`config.mk`:
```
export PLATFORM = ihp-sg13g2
export DESIGN_NAME = seq_tx_1100
export DESIGN_NICKNAME = d
export VERILOG_FILES = /design/src/rtl/seq_tx_1100.sv
export SDC_FILE = /design/constraint.sdc
export NUM_CORES = 1
export LEC_CHECK = 0
export CAP_MARGIN = 25
export CELL_PAD_IN_SITES_DETAIL_PLACEMENT = 0
export CELL_PAD_IN_SITES_GLOBAL_PLACEMENT = 2
export CORE_UTILIZATION = 32
export DETAILED_ROUTE_END_ITERATION = 6
export DONT_BUFFER_PORTS = 1
export GPL_TIMING_DRIVEN = 0
export PLACE_DENSITY = 0.62
export RECOVER_POWER = 50
export SLEW_MARGIN = 20
export SYNTH_ARGS = -nofsm -noshare
export SYNTH_HDL_FRONTEND = slang
export SYNTH_SLANG_ARGS = --single-unit
```
`constraint.sdc`:
```
create_clock -name clk -period 1.35 [get_ports clk]
set_input_delay 0.135 -clock clk [delete_from_list [all_inputs] [get_ports clk]]
set_output_delay 0.135 -clock clk [all_outputs]
set_load 0.02 [all_outputs]
```
`src/rtl/seq_tx_1100.sv`:
```
// -----------------------------------------------------------------------------
// seq_tx_1100
//
// Serial frame transmitter. A payload word is accepted over a valid/ready
// handshake and sent one bit per clock on q as:
//   sync pattern 1100, payload MSB-first with bit stuffing, 2 flush slots.
// Whenever the last three bits emitted in DATA/FLUSH are 1,1,0 the next bit is
// a forced 1. As a result, 1100 appears on the line only at a frame start.
//
// Ports
//   clk       rising-edge clock
//   rst       asynchronous, active-low reset
//   tx_data   payload word, sampled on the accept edge
//   tx_valid  payload word available
//   tx_ready  block can accept a word (IDLE and out of reset)
//   q         serial line, registered
//   busy      a frame (SYNC/DATA/FLUSH) is being driven on q
//   sync_flag current q bit is a sync bit
//   stuffed   current q bit is a stuffed bit
// -----------------------------------------------------------------------------
module seq_tx_1100 #(
  parameter int W = 8
) (
  input  logic         clk,
  input  logic         rst,
  input  logic [W-1:0] tx_data,
  input  logic         tx_valid,
  output logic         tx_ready,
  output logic         q,
  output logic         busy,
  output logic         sync_flag,
  output logic         stuffed
);

  localparam int CW = (W > 2) ? $clog2(W) : 1;

  // The state names the phase of the bit currently shown on q.
  typedef enum logic [1:0] {
    S_IDLE  = 2'd0,
    S_SYNC  = 2'd1,
    S_DATA  = 2'd2,
    S_FLUSH = 2'd3
  } state_t;

  state_t         state_q, state_d;
  logic [1:0]     sync_idx_q, sync_idx_d;   // index of the sync bit on q
  logic [W-1:0]   shreg_q, shreg_d;         // remaining payload, MSB next
  logic [CW-1:0]  left_q, left_d;           // payload bits still to send
  logic           flush_idx_q, flush_idx_d; // flush slot on q (0 or 1)
  logic [2:0]     hist_q, hist_d;           // last 3 DATA/FLUSH bits, newest in [0]
  logic           line_q, line_d;
  logic           busy_q, busy_d;
  logic           sync_q, sync_d;
  logic           stuff_q, stuff_d;

  logic           force_one;

  // Last three emitted bits were 1,1,0: another 0 would complete 1100.
  assign force_one = (hist_q == 3'b110);

  always_comb begin
    state_d     = state_q;
    sync_idx_d  = sync_idx_q;
    shreg_d     = shreg_q;
    left_d      = left_q;
    flush_idx_d = flush_idx_q;
    hist_d      = hist_q;
    line_d      = 1'b0;
    busy_d      = 1'b0;
    sync_d      = 1'b0;
    stuff_d     = 1'b0;

    case (state_q)
      S_IDLE: begin
        hist_d = 3'b000;
        if (tx_valid) begin
          state_d    = S_SYNC;
          shreg_d    = tx_data;
          sync_idx_d = 2'd0;
          line_d     = 1'b1;
          busy_d     = 1'b1;
          sync_d     = 1'b1;
        end
      end

      S_SYNC: begin
        busy_d = 1'b1;
        if (sync_idx_q != 2'd3) begin
          sync_idx_d = sync_idx_q + 2'd1;
          // Pattern 1,1,0,0: only the bit after index 0 is still a 1.
          line_d     = (sync_idx_q == 2'd0);
          sync_d     = 1'b1;
        end else begin
          // First payload bit; history starts empty so it is never stuffed.
          state_d = S_DATA;
          line_d  = shreg_q[W-1];
          shreg_d = {shreg_q[W-2:0], 1'b0};
          left_d  = CW'(W - 1);
          hist_d  = {2'b00, shreg_q[W-1]};
        end
      end

      S_DATA: begin
        busy_d = 1'b1;
        if (left_q == '0) begin
          // Payload exhausted: first flush slot, forced to 1 if needed.
          state_d     = S_FLUSH;
          flush_idx_d = 1'b0;
          line_d      = force_one;
          stuff_d     = force_one;
        end else if (force_one) begin
          // Stuffed bit: payload is not consumed.
          line_d  = 1'b1;
          stuff_d = 1'b1;
        end else begin
          line_d  = shreg_q[W-1];
          shreg_d = {shreg_q[W-2:0], 1'b0};
          left_d  = left_q - CW'(1);
        end
        hist_d = {hist_q[1:0], line_d};
      end

      S_FLUSH: begin
        if (!flush_idx_q) begin
          busy_d      = 1'b1;
          flush_idx_d = 1'b1;
          line_d      = force_one;
          stuff_d     = force_one;
          hist_d      = {hist_q[1:0], line_d};
        end else begin
          state_d = S_IDLE;
          hist_d  = 3'b000;
        end
      end

      default: begin
        state_d = S_IDLE;
      end
    endcase
  end

  always_ff @(posedge clk or negedge rst) begin
    if (!rst) begin
      state_q     <= S_IDLE;
      sync_idx_q  <= 2'd0;
      shreg_q     <= '0;
      left_q      <= '0;
      flush_idx_q <= 1'b0;
      hist_q      <= 3'b000;
      line_q      <= 1'b0;
      busy_q      <= 1'b0;
      sync_q      <= 1'b0;
      stuff_q     <= 1'b0;
    end else begin
      state_q     <= state_d;
      sync_idx_q  <= sync_idx_d;
      shreg_q     <= shreg_d;
      left_q      <= left_d;
      flush_idx_q <= flush_idx_d;
      hist_q      <= hist_d;
      line_q      <= line_d;
      busy_q      <= busy_d;
      sync_q      <= sync_d;
      stuff_q     <= stuff_d;
    end
  end

  // Gated by rst so the block never advertises readiness while held in reset.
  assign tx_ready  = (state_q == S_IDLE) && rst;
  assign q         = line_q;
  assign busy      = busy_q;
  assign sync_flag = sync_q;
  assign stuffed   = stuff_q;

endmodule
```
`ihp-sg13g2_excerpts/config.mk`:
```
# Some lines of ihp-sg13g2/config.mk
# A value set with ?= is a default, which the design's own settings replace.
export DONT_USE_CELLS += \
sg13g2_lgcp_1 \
sg13g2_sighold \
sg13g2_slgcp_1 \
sg13g2_dfrbp_2
export CORE_MARGIN ?= 17.5
export PLACE_DENSITY ?= 0.65
export MIN_ROUTING_LAYER    ?= Metal2
export MAX_ROUTING_LAYER    ?= Metal5
```
`ihp-sg13g2_excerpts/tech.lef`:
```
# Some lines of ihp-sg13g2/lef/sg13g2_tech.lef
LAYER Metal1
  TYPE ROUTING ;
  DIRECTION HORIZONTAL ;
  PITCH 0.42 ;
  WIDTH 0.16 ;
END Metal1
LAYER Metal2
  TYPE ROUTING ;
  DIRECTION VERTICAL ;
  PITCH 0.48 ;
  WIDTH 0.20 ;
END Metal2
LAYER Metal3
  TYPE ROUTING ;
  DIRECTION HORIZONTAL ;
  PITCH 0.42 ;
  WIDTH 0.20 ;
END Metal3
LAYER Metal4
  TYPE ROUTING ;
  DIRECTION VERTICAL ;
  PITCH 0.48 ;
  WIDTH 0.20 ;
END Metal4
LAYER Metal5
  TYPE ROUTING ;
  DIRECTION HORIZONTAL ;
  PITCH 0.42 ;
  WIDTH 0.20 ;
END Metal5
# Some lines of ihp-sg13g2/lef/sg13g2_stdcell.lef
SITE CoreSite
  CLASS CORE ;
  SIZE 0.48 BY 3.78 ;
END CoreSite
```
`ihp-sg13g2_excerpts/setRC.tcl`:
```
# Some lines of ihp-sg13g2/setRC.tcl
# kohm/um and pF/um, for estimates until the routed wires are extracted.
set_layer_rc -layer Metal2 -resistance 2.53519E-03 -capacitance 1.69121E-04
set_layer_rc -layer Metal3 -resistance 1.54329E-03 -capacitance 1.82832E-04
set_layer_rc -layer Metal4 -resistance 6.31424E-04 -capacitance 1.66454E-04
set_layer_rc -layer Metal5 -resistance 6.84051E-04 -capacitance 8.57431E-05
set_wire_rc -signal -resistance 2.07259E-03 -capacitance 1.73072E-04
set_wire_rc -clock -resistance 2.48603E-03 -capacitance 1.44812E-04
```
`ihp-sg13g2_excerpts/cells.lib`:
```
/* Parts of the Liberty data used for synthesis and timing (excerpt, values as in the source).
   Cells: for some kinds of gate, the type with the most total area after synthesis of the first
   run. It also covers part of the worst setup path after layout of the first run. Some of that
   path's arcs have their delay table, in full. Further tables are examples, with their first few
   index points only. Everything else is left out. */
/* ihp-sg13g2/lib/sg13g2_stdcell_typ_1p20V_25C.lib */
library (sg13g2_stdcell_typ_1p20V_25C) {
  delay_model : table_lookup;
  capacitive_load_unit (1,pf);
  leakage_power_unit : "1pW";
  time_unit : "1ns";
  voltage_unit : "1V";
  nom_temperature : 25;
  nom_voltage : 1.2;
  operating_conditions (sg13g2_stdcell_typ_1p20V_25C) {
    process : 1;
    temperature : 25;
    voltage : 1.2;
  }
  lu_table_template (TIMING_DELAY_7x7ds1) {
    variable_1 : input_net_transition;
    variable_2 : total_output_net_capacitance;
  }
  power_lut_template (passive_POWER_7x1ds1) {
    variable_1 : input_transition_time;
  }
  cell (sg13g2_a22oi_1) {
    area : 10.8486;
    cell_leakage_power : 138.865;
    pin (Y) {
      direction : "output";
      function : "!((A1*A2)+(B1*B2))";
    }
    pin (A1) {
      direction : "input";
      capacitance : 0.00310361;
      rise_capacitance : 0.00308057;
      fall_capacitance : 0.00312665;
    }
    pin (A2) {
      direction : "input";
      capacitance : 0.00309569;
      rise_capacitance : 0.00314706;
      fall_capacitance : 0.00304433;
    }
    pin (B1) {
      direction : "input";
      capacitance : 0.00303787;
      rise_capacitance : 0.00317505;
      fall_capacitance : 0.0029007;
    }
    pin (B2) {
      direction : "input";
      capacitance : 0.00301539;
      rise_capacitance : 0.00307879;
      fall_capacitance : 0.002952;
    }
  }
  cell (sg13g2_buf_8) {
    area : 23.5872;
    pin (X) {
      direction : "output";
      function : "A";
      timing () {
        related_pin : "A";
        timing_sense : positive_unate;
        timing_type : combinational;
        cell_rise (TIMING_DELAY_7x7ds1) {
          index_1 ("0.0186, 0.0966, 0.174, 0.3294, 0.6408, 1.263, 2.5074");
          index_2 ("0.001, 0.1872, 0.312, 0.5184, 0.864, 1.44, 2.4");
          values ( \
            "0.0558704, 0.128711, 0.172578, 0.244419, 0.365035, 0.565099, 0.898737", \
            "0.0936785, 0.167695, 0.211413, 0.283443, 0.403843, 0.604508, 0.938082", \
            "0.118276, 0.194256, 0.23788, 0.309986, 0.430223, 0.630608, 0.964049", \
            "0.153844, 0.234287, 0.277558, 0.348997, 0.468887, 0.668695, 1.00243", \
            "0.202884, 0.292883, 0.335451, 0.406911, 0.526009, 0.725633, 1.05896", \
            "0.269509, 0.377137, 0.419155, 0.489546, 0.608051, 0.806617, 1.13888", \
            "0.359444, 0.487487, 0.536873, 0.606497, 0.725066, 0.923544, 1.25452" \
          );
        }
      }
    }
    pin (A) {
      direction : "input";
      capacitance : 0.00856578;
      rise_capacitance : 0.00870885;
      fall_capacitance : 0.00842272;
    }
  }
  cell (sg13g2_dfrbpq_1) {
    area : 48.9888;
    cell_leakage_power : 510.516;
    pin (Q) {
      direction : "output";
      function : "IQ";
    }
    pin (CLK) {
      direction : "input";
      capacitance : 0.00276968;
      rise_capacitance : 0.00296935;
      fall_capacitance : 0.00253673;
      internal_power () {
        rise_power (passive_POWER_7x1ds1) {
          index_1 ("0.0186, 0.0966");
          values ( \
            "0.0110468, 0.0106605" \
          );
        }
      }
    }
    pin (D) {
      direction : "input";
      capacitance : 0.00141962;
      rise_capacitance : 0.00140953;
      fall_capacitance : 0.00142972;
    }
    pin (RESET_B) {
      direction : "input";
      capacitance : 0.00508666;
      rise_capacitance : 0.00509659;
      fall_capacitance : 0.00507838;
    }
    ff (IQ,IQN) {
      clear : "RESET_B'";
      clocked_on : "CLK";
      next_state : "D";
    }
  }
  cell (sg13g2_mux2_1) {
    area : 18.144;
    cell_leakage_power : 246.339;
    pin (X) {
      direction : "output";
      function : "(!S*A0)+(S*A1)";
      timing () {
        related_pin : "A1";
        timing_sense : positive_unate;
        timing_type : combinational;
        cell_fall (TIMING_DELAY_7x7ds1) {
          index_1 ("0.0186, 0.0966, 0.174, 0.3294, 0.6408, 1.263, 2.5074");
          index_2 ("0.001, 0.0234, 0.039, 0.0648, 0.108, 0.18, 0.3");
          values ( \
            "0.0969935, 0.171768, 0.209285, 0.267736, 0.364094, 0.52397, 0.790293", \
            "0.128675, 0.204437, 0.242149, 0.300674, 0.397011, 0.557194, 0.823168", \
            "0.152699, 0.230586, 0.268573, 0.327502, 0.423945, 0.58401, 0.850178", \
            "0.188545, 0.271794, 0.310339, 0.370033, 0.467021, 0.627078, 0.893433", \
            "0.239042, 0.332715, 0.372456, 0.432614, 0.529993, 0.690466, 0.957403", \
            "0.306832, 0.41617, 0.459313, 0.521213, 0.618894, 0.779639, 1.04617", \
            "0.400154, 0.532625, 0.581955, 0.649399, 0.748703, 0.910653, 1.17651" \
          );
        }
      }
    }
    pin (A0) {
      direction : "input";
      capacitance : 0.00278055;
      rise_capacitance : 0.00282301;
      fall_capacitance : 0.00273808;
    }
    pin (A1) {
      direction : "input";
      capacitance : 0.00288461;
      rise_capacitance : 0.0029269;
      fall_capacitance : 0.00284232;
    }
    pin (S) {
      direction : "input";
      capacitance : 0.00505031;
      rise_capacitance : 0.00509659;
      fall_capacitance : 0.00500403;
    }
  }
  cell (sg13g2_nand2b_2) {
    area : 14.5152;
    pin (Y) {
      direction : "output";
      function : "!(!A_N*B)";
      timing () {
        related_pin : "B";
        timing_sense : negative_unate;
        timing_type : combinational;
        cell_fall (TIMING_DELAY_7x7ds1) {
          index_1 ("0.0186, 0.0966, 0.174, 0.3294, 0.6408, 1.263, 2.5074");
          index_2 ("0.001, 0.0468, 0.078, 0.1296, 0.216, 0.36, 0.6");
          values ( \
            "0.0274965, 0.129096, 0.195818, 0.305778, 0.489816, 0.795967, 1.30659", \
            "0.0485484, 0.170376, 0.237851, 0.348011, 0.532262, 0.838785, 1.34963", \
            "0.0602434, 0.206255, 0.277839, 0.389677, 0.573805, 0.880281, 1.39175", \
            "0.0761152, 0.262702, 0.346226, 0.467526, 0.655995, 0.963397, 1.47363", \
            "0.099079, 0.347005, 0.453088, 0.598841, 0.810331, 1.13004, 1.64208", \
            "0.131598, 0.468002, 0.607383, 0.796731, 1.05601, 1.42521, 1.97253", \
            "0.178514, 0.631787, 0.824381, 1.07649, 1.41881, 1.88333, 2.53376" \
          );
        }
      }
    }
    pin (A_N) {
      direction : "input";
      capacitance : 0.00219968;
      rise_capacitance : 0.00223209;
      fall_capacitance : 0.00216728;
    }
    pin (B) {
      direction : "input";
      capacitance : 0.00561566;
      rise_capacitance : 0.00570838;
      fall_capacitance : 0.00552294;
    }
  }
  cell (sg13g2_o21ai_1) {
    area : 9.072;
    cell_leakage_power : 126.64;
    pin (Y) {
      direction : "output";
      function : "!((A1+A2)*B1)";
    }
    pin (A1) {
      direction : "input";
      capacitance : 0.00337155;
      rise_capacitance : 0.00346418;
      fall_capacitance : 0.00327892;
    }
    pin (A2) {
      direction : "input";
      capacitance : 0.0033406;
      rise_capacitance : 0.00352754;
      fall_capacitance : 0.00315366;
    }
    pin (B1) {
      direction : "input";
      capacitance : 0.00320963;
      rise_capacitance : 0.00329962;
      fall_capacitance : 0.00311964;
    }
  }
}
```
# Cells and area after synthesis of the first run, for the excerpt's cell types
# synth_cell_usage
cell	n	total_area_um2
dfrbpq_1	23	1126.7
mux2_1	16	290.3
o21ai_1	13	117.9
a22oi_1	7	75.9
buf_8	2	47.2
nand2b_2	1	14.5
types not in the excerpt (18)	47	417.3
all cells	109	2089.9

# Slew, load and delay along the final worst setup path of the first run
# Extracted parasitics: loads include the wires, and delays are computed at the effective capacitance, not at the whole load.
# layout_path_start
path_kind	flip-flop to flip-flop
launch_clock_arrival_ns	0.1959
# layout_path_arcs
cell	pins	edges	wire_delay_in_ns	in_slew_ns	output_load_pF	cell_delay_ns
dfrbpq_1	CLK->Q	rise->rise	0.0000	0.0504	0.0254	0.2422
buf_8	A->X	rise->rise	0.0007	0.1088	0.0131	0.1024
buf_1	A->X	rise->rise	0.0001	0.0244	0.0367	0.1548
nand2b_2	B->Y	rise->fall	0.0003	0.1547	0.0310	0.1488
nand2_2	A->Y	fall->rise	0.0003	0.1249	0.0449	0.1369
mux2_1	S->X	rise->fall	0.0006	0.1372	0.0042	0.1926
mux2_1	A1->X	fall->fall	0.0000	0.0382	0.0045	0.1167
# layout_path_end
t_arrival_ns	1.2924
required_time_ns	1.4267
setup_slack_ns	0.1343

==> results of run 1 <==
[power breakdown]
part	total, mW	internal [mW]	switching [mW]
sequential	1.47	1.31	0.162
clock	0.290	0.139	0.151
combinational	0.859	0.501	0.358
total	2.62	1.95	0.671
[layer usage]
layer / share of wire, % / vias to the layer above / GRT usage [%]
Metal3: 43 / 4 / 5.95
Metal1: - / 416 / -
Metal5: 0 / - / 0
Metal4: 0.77 / 0 / 0
Metal2: 56 / 350 / 9.52
[worst max-delay path, delay by kind of cell, from the launching register on]
family,cells,cell delay [ns]
buf+inv,2,0.25
flops,1,0.24
mux,2,0.31
simple gates,2,0.29
[synthesized netlist by cell type, drive strengths merged]
| cell | n | area [um2] |
|---|---|---|
| inv | 10 | 54.4 |
| a21o | 1 | 12.7 |
| or2 | 1 | 9.07 |
| buf | 3 | 54.4 |
| nand2b | 3 | 32.7 |
| and2 | 4 | 36.3 |
| and3 | 2 | 25.4 |
| a22oi | 7 | 75.9 |
| nand2 | 7 | 54.4 |
| or3 | 1 | 14.5 |
| nand3 | 2 | 18.1 |
| nor3 | 1 | 16.3 |
| dfrbpq | 23 | 1130 |
| a21oi | 5 | 45.4 |
| nor2b | 3 | 30.8 |
| nand3b | 3 | 38.1 |
| mux2 | 16 | 290 |
| xor2 | 1 | 14.5 |
| o21ai | 13 | 118 |
| nor2 | 3 | 21.8 |
[cells by family (layout without fill, tap and decap cells)]
| kind of cell | after synthesis | after routing | share of synthesized area, % |
|---|---|---|---|
| XOR/XNOR | 1 | 1 | 0.695 |
| AND/OR/NAND/NOR | 30 | 30 | 14.2 |
| buffers and inverters | 13 | 21 | 5.21 |
| multiplexers | 16 | 16 | 13.9 |
| flip-flops | 23 | 23 | 53.9 |
| AO/OA/AOI/OAI | 26 | 26 | 12.1 |
[worst paths after layout]
check	from	cells past startpoint	end	slack [ns]
setup / recovery	state_q[1]$_DFFE_PN0P_	6	shreg_q[1]$_DFFE_PN0P_	0.13
hold / removal	rst	0	left_q[0]$_DFFE_PN0P_	0.03
setup reg to reg	state_q[1]$_DFFE_PN0P_	6	shreg_q[1]$_DFFE_PN0P_	0.13
hold reg to reg	hist_q[2]$_DFFE_PN0P_	2	hist_q[2]$_DFFE_PN0P_	0.31
max in group asynchronous	rst	0	stuffed$_DFF_PN0_	1.28
min in group clk	tx_valid	2	state_q[0]$_DFFE_PN0P_	0.10
[flip-flops by register name (all words and copies together) (netlist names)]
name and cells:
shreg_q 8, left_q 3, sync_flag 1, q 1
hist_q 3, state_q 2, busy 1, stuffed 1
flush_idx_q 1, sync_idx_q 2
[through the flow]
step / area [um2] / hold WS [ns]
floorplan: 2090 / 0.232
global placement: 2090 / 0.245
CTS: 2180 / 0.0412
global route: 2180 / 0.0282
detailed placement: 2100 / 0.245
finish: 2180 / 0.0336
[final cells by class]
cell class / instances / area share (%)
sequential: 23 / 51.6
multi-input combinational: 73 / 39.2
clock buffer: 5 / 3.33
buffer: 3 / 2.49
inverter: 10 / 2.49
timing repair buffer: 2 / 0.665
clock inverter: 1 / 0.249
[cell usage in the layout, fill, tap and decap left out, types with 2 or more instances in the layout]
cell / count
and2_1: 4
dfrbpq_1: 23
nand3_1: 2
mux2_1: 16
a21oi_1: 5
nor2_1: 3
buf_1: 3
buf_4: 5
a22oi_1: 7
nand3b_1: 3
o21ai_1: 13
nor2b_1: 2
and3_1: 2
buf_8: 2
inv_1: 11
nand2b_1: 2
nand2_1: 6
==> summary.txt, run 1 <==
Setup path
  • Crit. End Element: flop
  • Critical Path, Cell by Cell: buf_8, buf_1, nand2b_2, nand2_2, mux2_1, mux2_1
  • Slowest cell on the critical path: dfrbpq_1
  • Crit path max fanout: 8
  • Most common cell type on the critical path: mux2_1
  • Critical path class: reg -> reg
  • Worst Path Required: 1.43 ns
  • Critical Path Start Type: flop
  • Crit path DAT: 1.29 ns
  • Max stage delay on crit path: 0.24 ns

Power
  • Leak pwr: 269 nW
  • Power density over the cells: between 1000 and 1500 nW/um2
  • VDD IR-drop max: 2650 uV
  • Total power: 2.62 mW

Placed design
  • Placed instance count: around 110
  • Pre-CTS setup slack: about 0.16 ns
  • Post-DP HPWL: 2450 um
  • PortBufs: 0
  • GP Congestion: 0.460

STA
  • Fin Setup TNS: 0 ns
  • Max-slew violation count: 0
  • Setup Viol. Count Final: 0
  • Max frequency: about 0.8 GHz
  • Clk_skew: ~0.010 ns
  • Final Critical Period: 1.22 ns
  • Setup ws final: 0.134 ns
  • Final hold vios: 0
  • Worst slew pin tran: 0.210 ns
  • RSZ-0062 raised after global routing: false
  • Final period utilization: 90.0%
  • Max-fanout violation count: 0
  • Slew headroom: between 90% and 100%

Cells and area
  • Util after Layout: 34.3%
  • Nets: 129
  • Area used by multi-input combinational logic: 855 um2
  • Area occupied by registers: 1130 um2
  • Fillers: about 420
  • Area Overhead vs Synth: 4.43%
  • Share of cells above drive strength 1: 10.3%
  • # diodes: 0
  • Final cell count without fillers: 117

GRT
  • Vias in the first global route: approximately 860
  • Initial antenna violation count: 0
  • Gr usage total: 3.75%
  • Largest net degree at the start of global routing: 25
  • Remaining global-route overflow: 0
  • First-pass GRT wire length: 5410 um

Outcome
  • Outcome: completed

Die
  • Core area: between 6000 and 7000 um2
  • Site Rows: 21
  • Die Area: 13400 um2
  • Initial Util: 32.8%
  • Die Wd: 116 um
  • # IOs: 16
  • Num tapcells: 0
  • Die height: roughly 120 um

Detailed routing
  • Starting DRT DRC Count: 69
  • Metal3 wire len: 1420 um
  • Metal4 Wirelength: approximately 25 um
  • Final ANT Viol Nets: 0
  • Routed len/inst: 27.9 um
  • Final WL: 3260 um
  • First-pass DRT Iterations: 4
  • Wl on Metal2: 1820 um
  • Vias/cell: 6.58
  • Vias: 770
  • DRC: 0

Clocking
  • # H-tree levels: 2
  • Clk root buf: buf_4
  • Clock buffer count from CTS: 5
  • CTS Buffer Depth: 2
  • # Post-CTS Setup Buffers: 0
  • Clock sinks: 23
  • Hold Buf Count CTS: 0
  • Clock transition at path regs: 0.05 ns
  • Clock Latency Late Sink: 0.20 ns
  • Post-CTS sizing: 0
  • CTS tree: built

Logic synthesis
  • Synthesized cell area: 2090 um2
  • Syn avg cell area: 19.2 um2
  • Cells after Synth: about 110
  • Count of different cell masters after synthesis: 24
  • Register area share after synthesis: between 50% and 60%
  • Syn Nets: 120
  • Post-synthesis register bit count: 23
  • Synth warn: 1

Worst hold path
  • Hold crit path type: in -> async

Run
  • Max-cap violations: 0
(Power assumes the default switching activity.)
==> run 2, diff against run 1 <==
--- a/config.mk
+++ b/config.mk
@@ -8,12 +8,15 @@
 export CAP_MARGIN = 25
 export CELL_PAD_IN_SITES_DETAIL_PLACEMENT = 0
 export CELL_PAD_IN_SITES_GLOBAL_PLACEMENT = 2
+export CORE_MARGIN = 20
 export CORE_UTILIZATION = 32
+export CTS_BUF_LIST = sg13g2_buf_8
 export DETAILED_ROUTE_END_ITERATION = 6
 export DONT_BUFFER_PORTS = 1
 export GPL_TIMING_DRIVEN = 0
 export PLACE_DENSITY = 0.62
 export RECOVER_POWER = 50
+export SETUP_SLACK_MARGIN = 0.4
 export SLEW_MARGIN = 20
 export SYNTH_ARGS = -nofsm -noshare
 export SYNTH_HDL_FRONTEND = slang
==> summary.txt, run 2 (same netlist as run 1, synthesis figures left out) <==
Outcome
  • Outcome: completed

Power
  • Clock share of power: 15.0%
  • Switching pwr: 752 uW
  • VDD IR-drop max: 4210 uV
  • P_int: 2.22 mW
  • Comb power frac: 35.8%
  • Switching portion of total power: between 20% and 30%
  • Power density over the cells: between 1000 and 1500 nW/um2
  • Leak pwr: 245 nW
  • Seq pwr share: 49.2%

STA
  • Max-fanout violation count: 0
  • Max-slew violation count: 0
  • Final hold slack: 0.0889 ns
  • Slew headroom: roughly 90%
  • Setup ws final: ~0.36 ns
  • Max frequency: 1.01 GHz
  • Final Critical Period: 0.986 ns
  • Final hold vios: 0
  • RSZ-0062 raised after global routing: true
  • Worst slew pin tran: about 0.23 ns
  • Clk_skew: 0.00419 ns
  • Final period utilization: between 70% and 80%
  • Fin Setup TNS: 0 ns
  • Setup Viol. Count Final: 0

Cells and area
  • Final cell count without fillers: 135
  • Top flop regs: shreg_q x8, hist_q x3, left_q x3
  • Util after Layout: 39.7%
  • Largest register FFs: 8
  • Most flops, register: shreg_q
  • Area occupied by registers: ~1100 um2
  • Commonest cells after routing, fill and taps aside: dfrbpq_1 (19), buf_1 (16), mux2_1 (16)
  • # diodes: 0
  • Share of cells above drive strength 1: 17.0%
  • Commonest non-fill, non-tap cell in the layout: dfrbpq_1
  • Nets: 147
  • Fillers: 379
  • Area Overhead vs Synth: 15.7%
  • Area used by multi-input combinational logic: 862 um2

Detailed routing
  • Final WL: 3670 um
  • DRC: 0
  • Metal3 wire len: 1580 um
  • Starting DRT DRC Count: 65
  • First-pass DRT Iterations: 3
  • Final ANT Viol Nets: 0
  • Metal4 Wirelength: 63 um
  • Top sig layer: Metal4
  • Vias: about 830
  • Wl on Metal2: ~2000 um
  • Vias/cell: between 6 and 7
  • Routed len/inst: 27.2 um

Setup path
  • Crit path DAT: 1.01 ns
  • Crit. End Element: flop
  • Worst Path Required: about 1.4 ns
  • Critical Path Start Type: flop
  • Crit path max fanout: 8
  • Critical path class: reg -> reg

Clocking
  • Clock buffer count from CTS: 5
  • Clock sinks: 23
  • # H-tree levels: 2
  • Clock Latency Late Sink: 0.14 ns
  • CTS Buffer Depth: 2
  • Clock transition at path regs: 0.03 ns
  • Clk root buf: buf_8
  • CTS tree: built

Die
  • Num tapcells: 0
  • Die height: 121 um
  • Die Area: 14600 um2
  • Die Wd: 121 um
  • Core area: 6100 um2
  • Initial Util: 34.3%
  • # IOs: 16
  • Site Rows: 20

GRT
  • First-pass GRT wire length: 5820 um
  • Initial antenna violation count: 0
  • Remaining global-route overflow: 0
  • Gr usage total: 3.80%
  • Largest net degree at the start of global routing: 25
  • Vias in the first global route: 894

Placed design
  • PortBufs: 0
  • GP Congestion: 0.457
  • Pre-CTS setup slack: 0.156 ns
  • Placed instance count: about 110
  • Post-DP HPWL: between 2000 and 2500 um

Run
  • Max-cap violations: 0

Worst hold path
  • Hold crit path type: in -> async
-- run 2: cell types whose count changed in the layout (fill, tap and decap cells not counted), sizes merged --
cell  before  now
buf       10   28
-- run 2: worst max-delay path: stages (launching register included) --
cell	delay [ns]
dfrbpq_2	0.20
nand3b_1	0.14
a22oi_1	0.12
nor2b_2	0.15
buf_8	0.10
mux2_1	0.16
-- run 2: power by group through the flow --
| stage | Sequential [mW] | Clock [mW] | Combinational, mW |
|---|---|---|---|
| after floorplan | 1.44 | 0 | 0.745 |
| after global placement | 1.48 | 0 | 0.859 |
| after detailed placement | 1.48 | 0 | 0.876 |
| after CTS | 1.46 | 0.459 | 1.05 |
| after global routing | 1.49 | 0.490 | 1.16 |
| final | 1.46 | 0.445 | 1.06 |
-- run 2: timing repair --
item | 4_1_cts | 5_1_grt
pin swaps | 4 | 3
setup endpoints to repair | 13 | 15
hold buffers | 0 | 0
resized for setup | 10 | 4
setup buffers | 16 | 2
cloned | 0 | 0
-- run 2: area by class of cell --
type	count	share of cell area, %
Sequential cell	23	46.9
Clock inverter	1	0.225
Buffer	3	2.25
Timing Repair Buffer	20	7.88
Multi-Input combinational cell	73	35.6
Clock buffer	5	4.88
Inverter	10	2.25
-- run 2: final timing paths --
check,start,endpoint,slack [ns],depth (start not counted)
worst max-delay path,state_q[1]$_DFFE_PN0P_,shreg_q[3]$_DFFE_PN0P_,0.36,5
worst min-delay path,rst,left_q[0]$_DFFE_PN0P_,0.09,0
worst max register to register,state_q[1]$_DFFE_PN0P_,shreg_q[3]$_DFFE_PN0P_,0.36,5
worst min register to register,hist_q[2]$_DFFE_PN0P_,hist_q[2]$_DFFE_PN0P_,0.31,2
max in group asynchronous,rst,sync_idx_q[0]$_DFFE_PN0P_,1.23,0
min in group clk,tx_valid,state_q[0]$_DFFE_PN0P_,0.16,2
-- run 2: per-layer routing --
metal / GRT usage [%] / up-vias
Metal3: 6.15 / 15
Metal1: - / 450
Metal4: 0.0661 / 0
Metal5: 0 / -
Metal2: 9.39 / 367
-- run 2: metrics by stage --
step / total power [mW] / instance area, um2
3_5_place_dp: 2.36 / 2100
5_1_grt: 3.14 / 2420
6_report: 2.97 / 2420
2_1_floorplan: 2.18 / 2090
4_1_cts: 2.97 / 2400
3_3_place_gp: 2.34 / 2090
==> run 3, diff against run 2 <==
--- a/config.mk
+++ b/config.mk
@@ -14,7 +14,7 @@
 export DETAILED_ROUTE_END_ITERATION = 6
 export DONT_BUFFER_PORTS = 1
 export GPL_TIMING_DRIVEN = 0
-export PLACE_DENSITY = 0.62
+export PLACE_DENSITY = 0.64
 export RECOVER_POWER = 50
 export SETUP_SLACK_MARGIN = 0.4
 export SLEW_MARGIN = 20
==> constraint.sdc (replaced) <==
create_clock -name clk -period 0.8 [get_ports clk]
set_input_delay 0.08 -clock clk [delete_from_list [all_inputs] [get_ports clk]]
set_output_delay 0.08 -clock clk [all_outputs]
set_load 0.02 [all_outputs]
==> summary.txt, run 3 (same netlist as run 1, synthesis figures left out) <==
Outcome
  • Outcome: finished, violations left
  • Failing checks: setup timing

Die
  • Initial Util: 34.3%
  • Site Rows: 20
  • Die height: around 120 um
  • Core area: 6100 um2
  • Die Wd: 121 um
  • # IOs: 16
  • Num tapcells: 0
  • Die Area: between 10000 and 15000 um2

Cells and area
  • Nets: 158
  • Commonest cells after routing, fill and taps aside: buf_1 (21), mux2_1 (16), o21ai_1 (13)
  • Top flop regs: shreg_q x8, hist_q x3, left_q x3
  • Util after Layout: 43.7%
  • # diodes: 0
  • Largest register FFs: 8
  • Most flops, register: shreg_q
  • Fillers: between 300 and 400
  • Share of cells above drive strength 1: 33.1%
  • Commonest non-fill, non-tap cell in the layout: buf_1
  • Area Overhead vs Synth: 27.4%

Clocking
  • CTS Buffer Depth: 2
  • CTS tree: built
  • Clk root buf: buf_8
  • Clock transition at path regs: 0.03 ns
  • Clock sinks: 23
  • Clock buffer count from CTS: 5
  • Clock Latency Late Sink: 0.14 ns
  • # H-tree levels: 2
  • Hold Buf Count CTS: 0

Power
  • VDD IR-drop max: 10300 uV
  • Switching pwr: 1.39 mW
  • Seq pwr share: 45.8%
  • Switching portion of total power: 25.6%
  • Leak pwr: 233 nW
  • Power density over the cells: 2040 nW/um2
  • Clock share of power: between 10% and 20%
  • Comb power frac: 40.0%
  • P_int: 4.05 mW

STA
  • Clk_skew: 0.00385 ns
  • Max-slew violation count: 0
  • Final Critical Period: just under 1 ns
  • Final hold slack: between 0.03 and 0.04 ns
  • Setup ws final: -0.177 ns
  • Slew headroom: 93.2%
  • Final period utilization: 122%
  • RSZ-0062 raised after global routing: true
  • Max-fanout violation count: 0
  • Max frequency: 1.02 GHz
  • Worst slew pin tran: 0.171 ns
  • Setup Viol. Count Final: 19
  • Final hold vios: 0

Setup path
  • Crit path DAT: 1.00 ns
  • R2R cell count: 5
  • Reg-to-Reg Start: left_q[0]$_DFFE_PN0P_
  • Worst Setup SP: left_q[0]$_DFFE_PN0P_
  • Crit. End Element: flop
  • Crit path max fanout: 8
  • Slowest cell on the critical path: dfrbpq_2
  • Critical Path, Cell by Cell: nor3_2, a22oi_1, nor2b_2, buf_8, mux2_1
  • Critical Path End: shreg_q[7]$_DFFE_PN0P_
  • Max stage delay on crit path: 0.21 ns
  • Critical Path Start Type: flop
  • Critical path class: reg -> reg
  • R2R Setup Slk: -0.18 ns
  • Worst Path Required: 0.82 ns
  • Worst r2r dst: shreg_q[7]$_DFFE_PN0P_

GRT
  • Gr usage total: 3.79%
  • First-pass GRT wire length: 5950 um
  • Largest net degree at the start of global routing: 25
  • Remaining global-route overflow: 0
  • Initial antenna violation count: 0
  • Vias in the first global route: 970

Detailed routing
  • Vias: between 800 and 900
  • Routed len/inst: about 26 um
  • Starting DRT DRC Count: 37
  • Final ANT Viol Nets: 0
  • Final WL: 3880 um
  • First-pass DRT Iterations: 4
  • Vias/cell: 6.02
  • DRC: 0

Placed design
  • PortBufs: 0
  • Post-DP HPWL: around 2500 um
  • GP Congestion: 0.457

Worst hold path
  • Hold crit path type: in -> async

Run
  • Max-cap violations: 0
[run 3: layout make-up]
class | count | area (um2) | share of cell area (%)
Sequential cell | 23 | 1150 | 43.1
Multi-Input combinational cell | 73 | 891 | 33.4
Timing Repair Buffer | 31 | 345 | 12.9
Clock buffer | 5 | 118 | 4.43
Inverter | 10 | 76.2 | 2.86
Buffer | 3 | 70.8 | 2.66
Clock inverter | 3 | 16.3 | 0.613
[run 3: how the worst min path moves through the flow]
stage	slack [ns]	startpoint	cells after the start	end
2_1_floorplan	0.18	rst	0	busy$_DFF_PN0_
3_3_place_gp	0.20	rst	0	shreg_q[1]$_DFFE_PN0P_
3_5_place_dp	0.20	rst	0	shreg_q[1]$_DFFE_PN0P_
4_1_cts	0.04	rst	0	left_q[1]$_DFFE_PN0P_
5_1_grt	0.03	rst	0	left_q[1]$_DFFE_PN0P_
6_report	0.03	rst	0	left_q[0]$_DFFE_PN0P_
[run 3: metrics by stage]
step | instances | setup TNS (ns) | setup slack, ns | total power [mW] | cell area [um2]
2_1_floorplan | 109 | -0.879 | -0.108 | 3.77 | 2130
3_3_place_gp | 109 | -2.04 | -0.236 | 4.04 | 2130
3_5_place_dp | 111 | -4.67 | -0.436 | 4.08 | 2150
4_1_cts | 139 | -1.79 | -0.183 | 5.33 | 2570
5_1_grt | 148 | -2.84 | -0.226 | 5.70 | 2660
6_report | 148 | -1.84 | -0.177 | 5.44 | 2660
[run 3: per-layer routing]
metal   GRT usage [%]  up-vias  routed length (um)
Metal3           6.15        8                1680
Metal1              -      474                   -
Metal5              0        -                   0
Metal4              0        0                  34
Metal2           9.39      409                2160
[run 3: critical path: cells and delay by family, from the launching register on]
kind	cells	cell delay (ns)
AND/OR/NAND/NOR	2	0.28
flip-flops	1	0.21
multiplexers	1	0.14
buffers and inverters	1	0.09
AO/OA/AOI/OAI	1	0.13
[run 3: repair_timing]
action,CTS,global route
setup buffers,20,9
pin swaps,7,4
setup endpoints to repair,28,28
gates resized for setup,25,9
hold endpoints to repair,0,0
gates cloned,0,0
[run 3: power groups by stage]
stage                     clock (mW)  combinational [mW]  sequential [mW]
after floorplan                    0                1.31             2.46
after global placement             0                1.52             2.52
after detailed placement           0                1.54             2.54
after CTS                      0.787                2.05             2.50
after global routing           0.834                2.34             2.53
final                          0.774                2.18             2.49
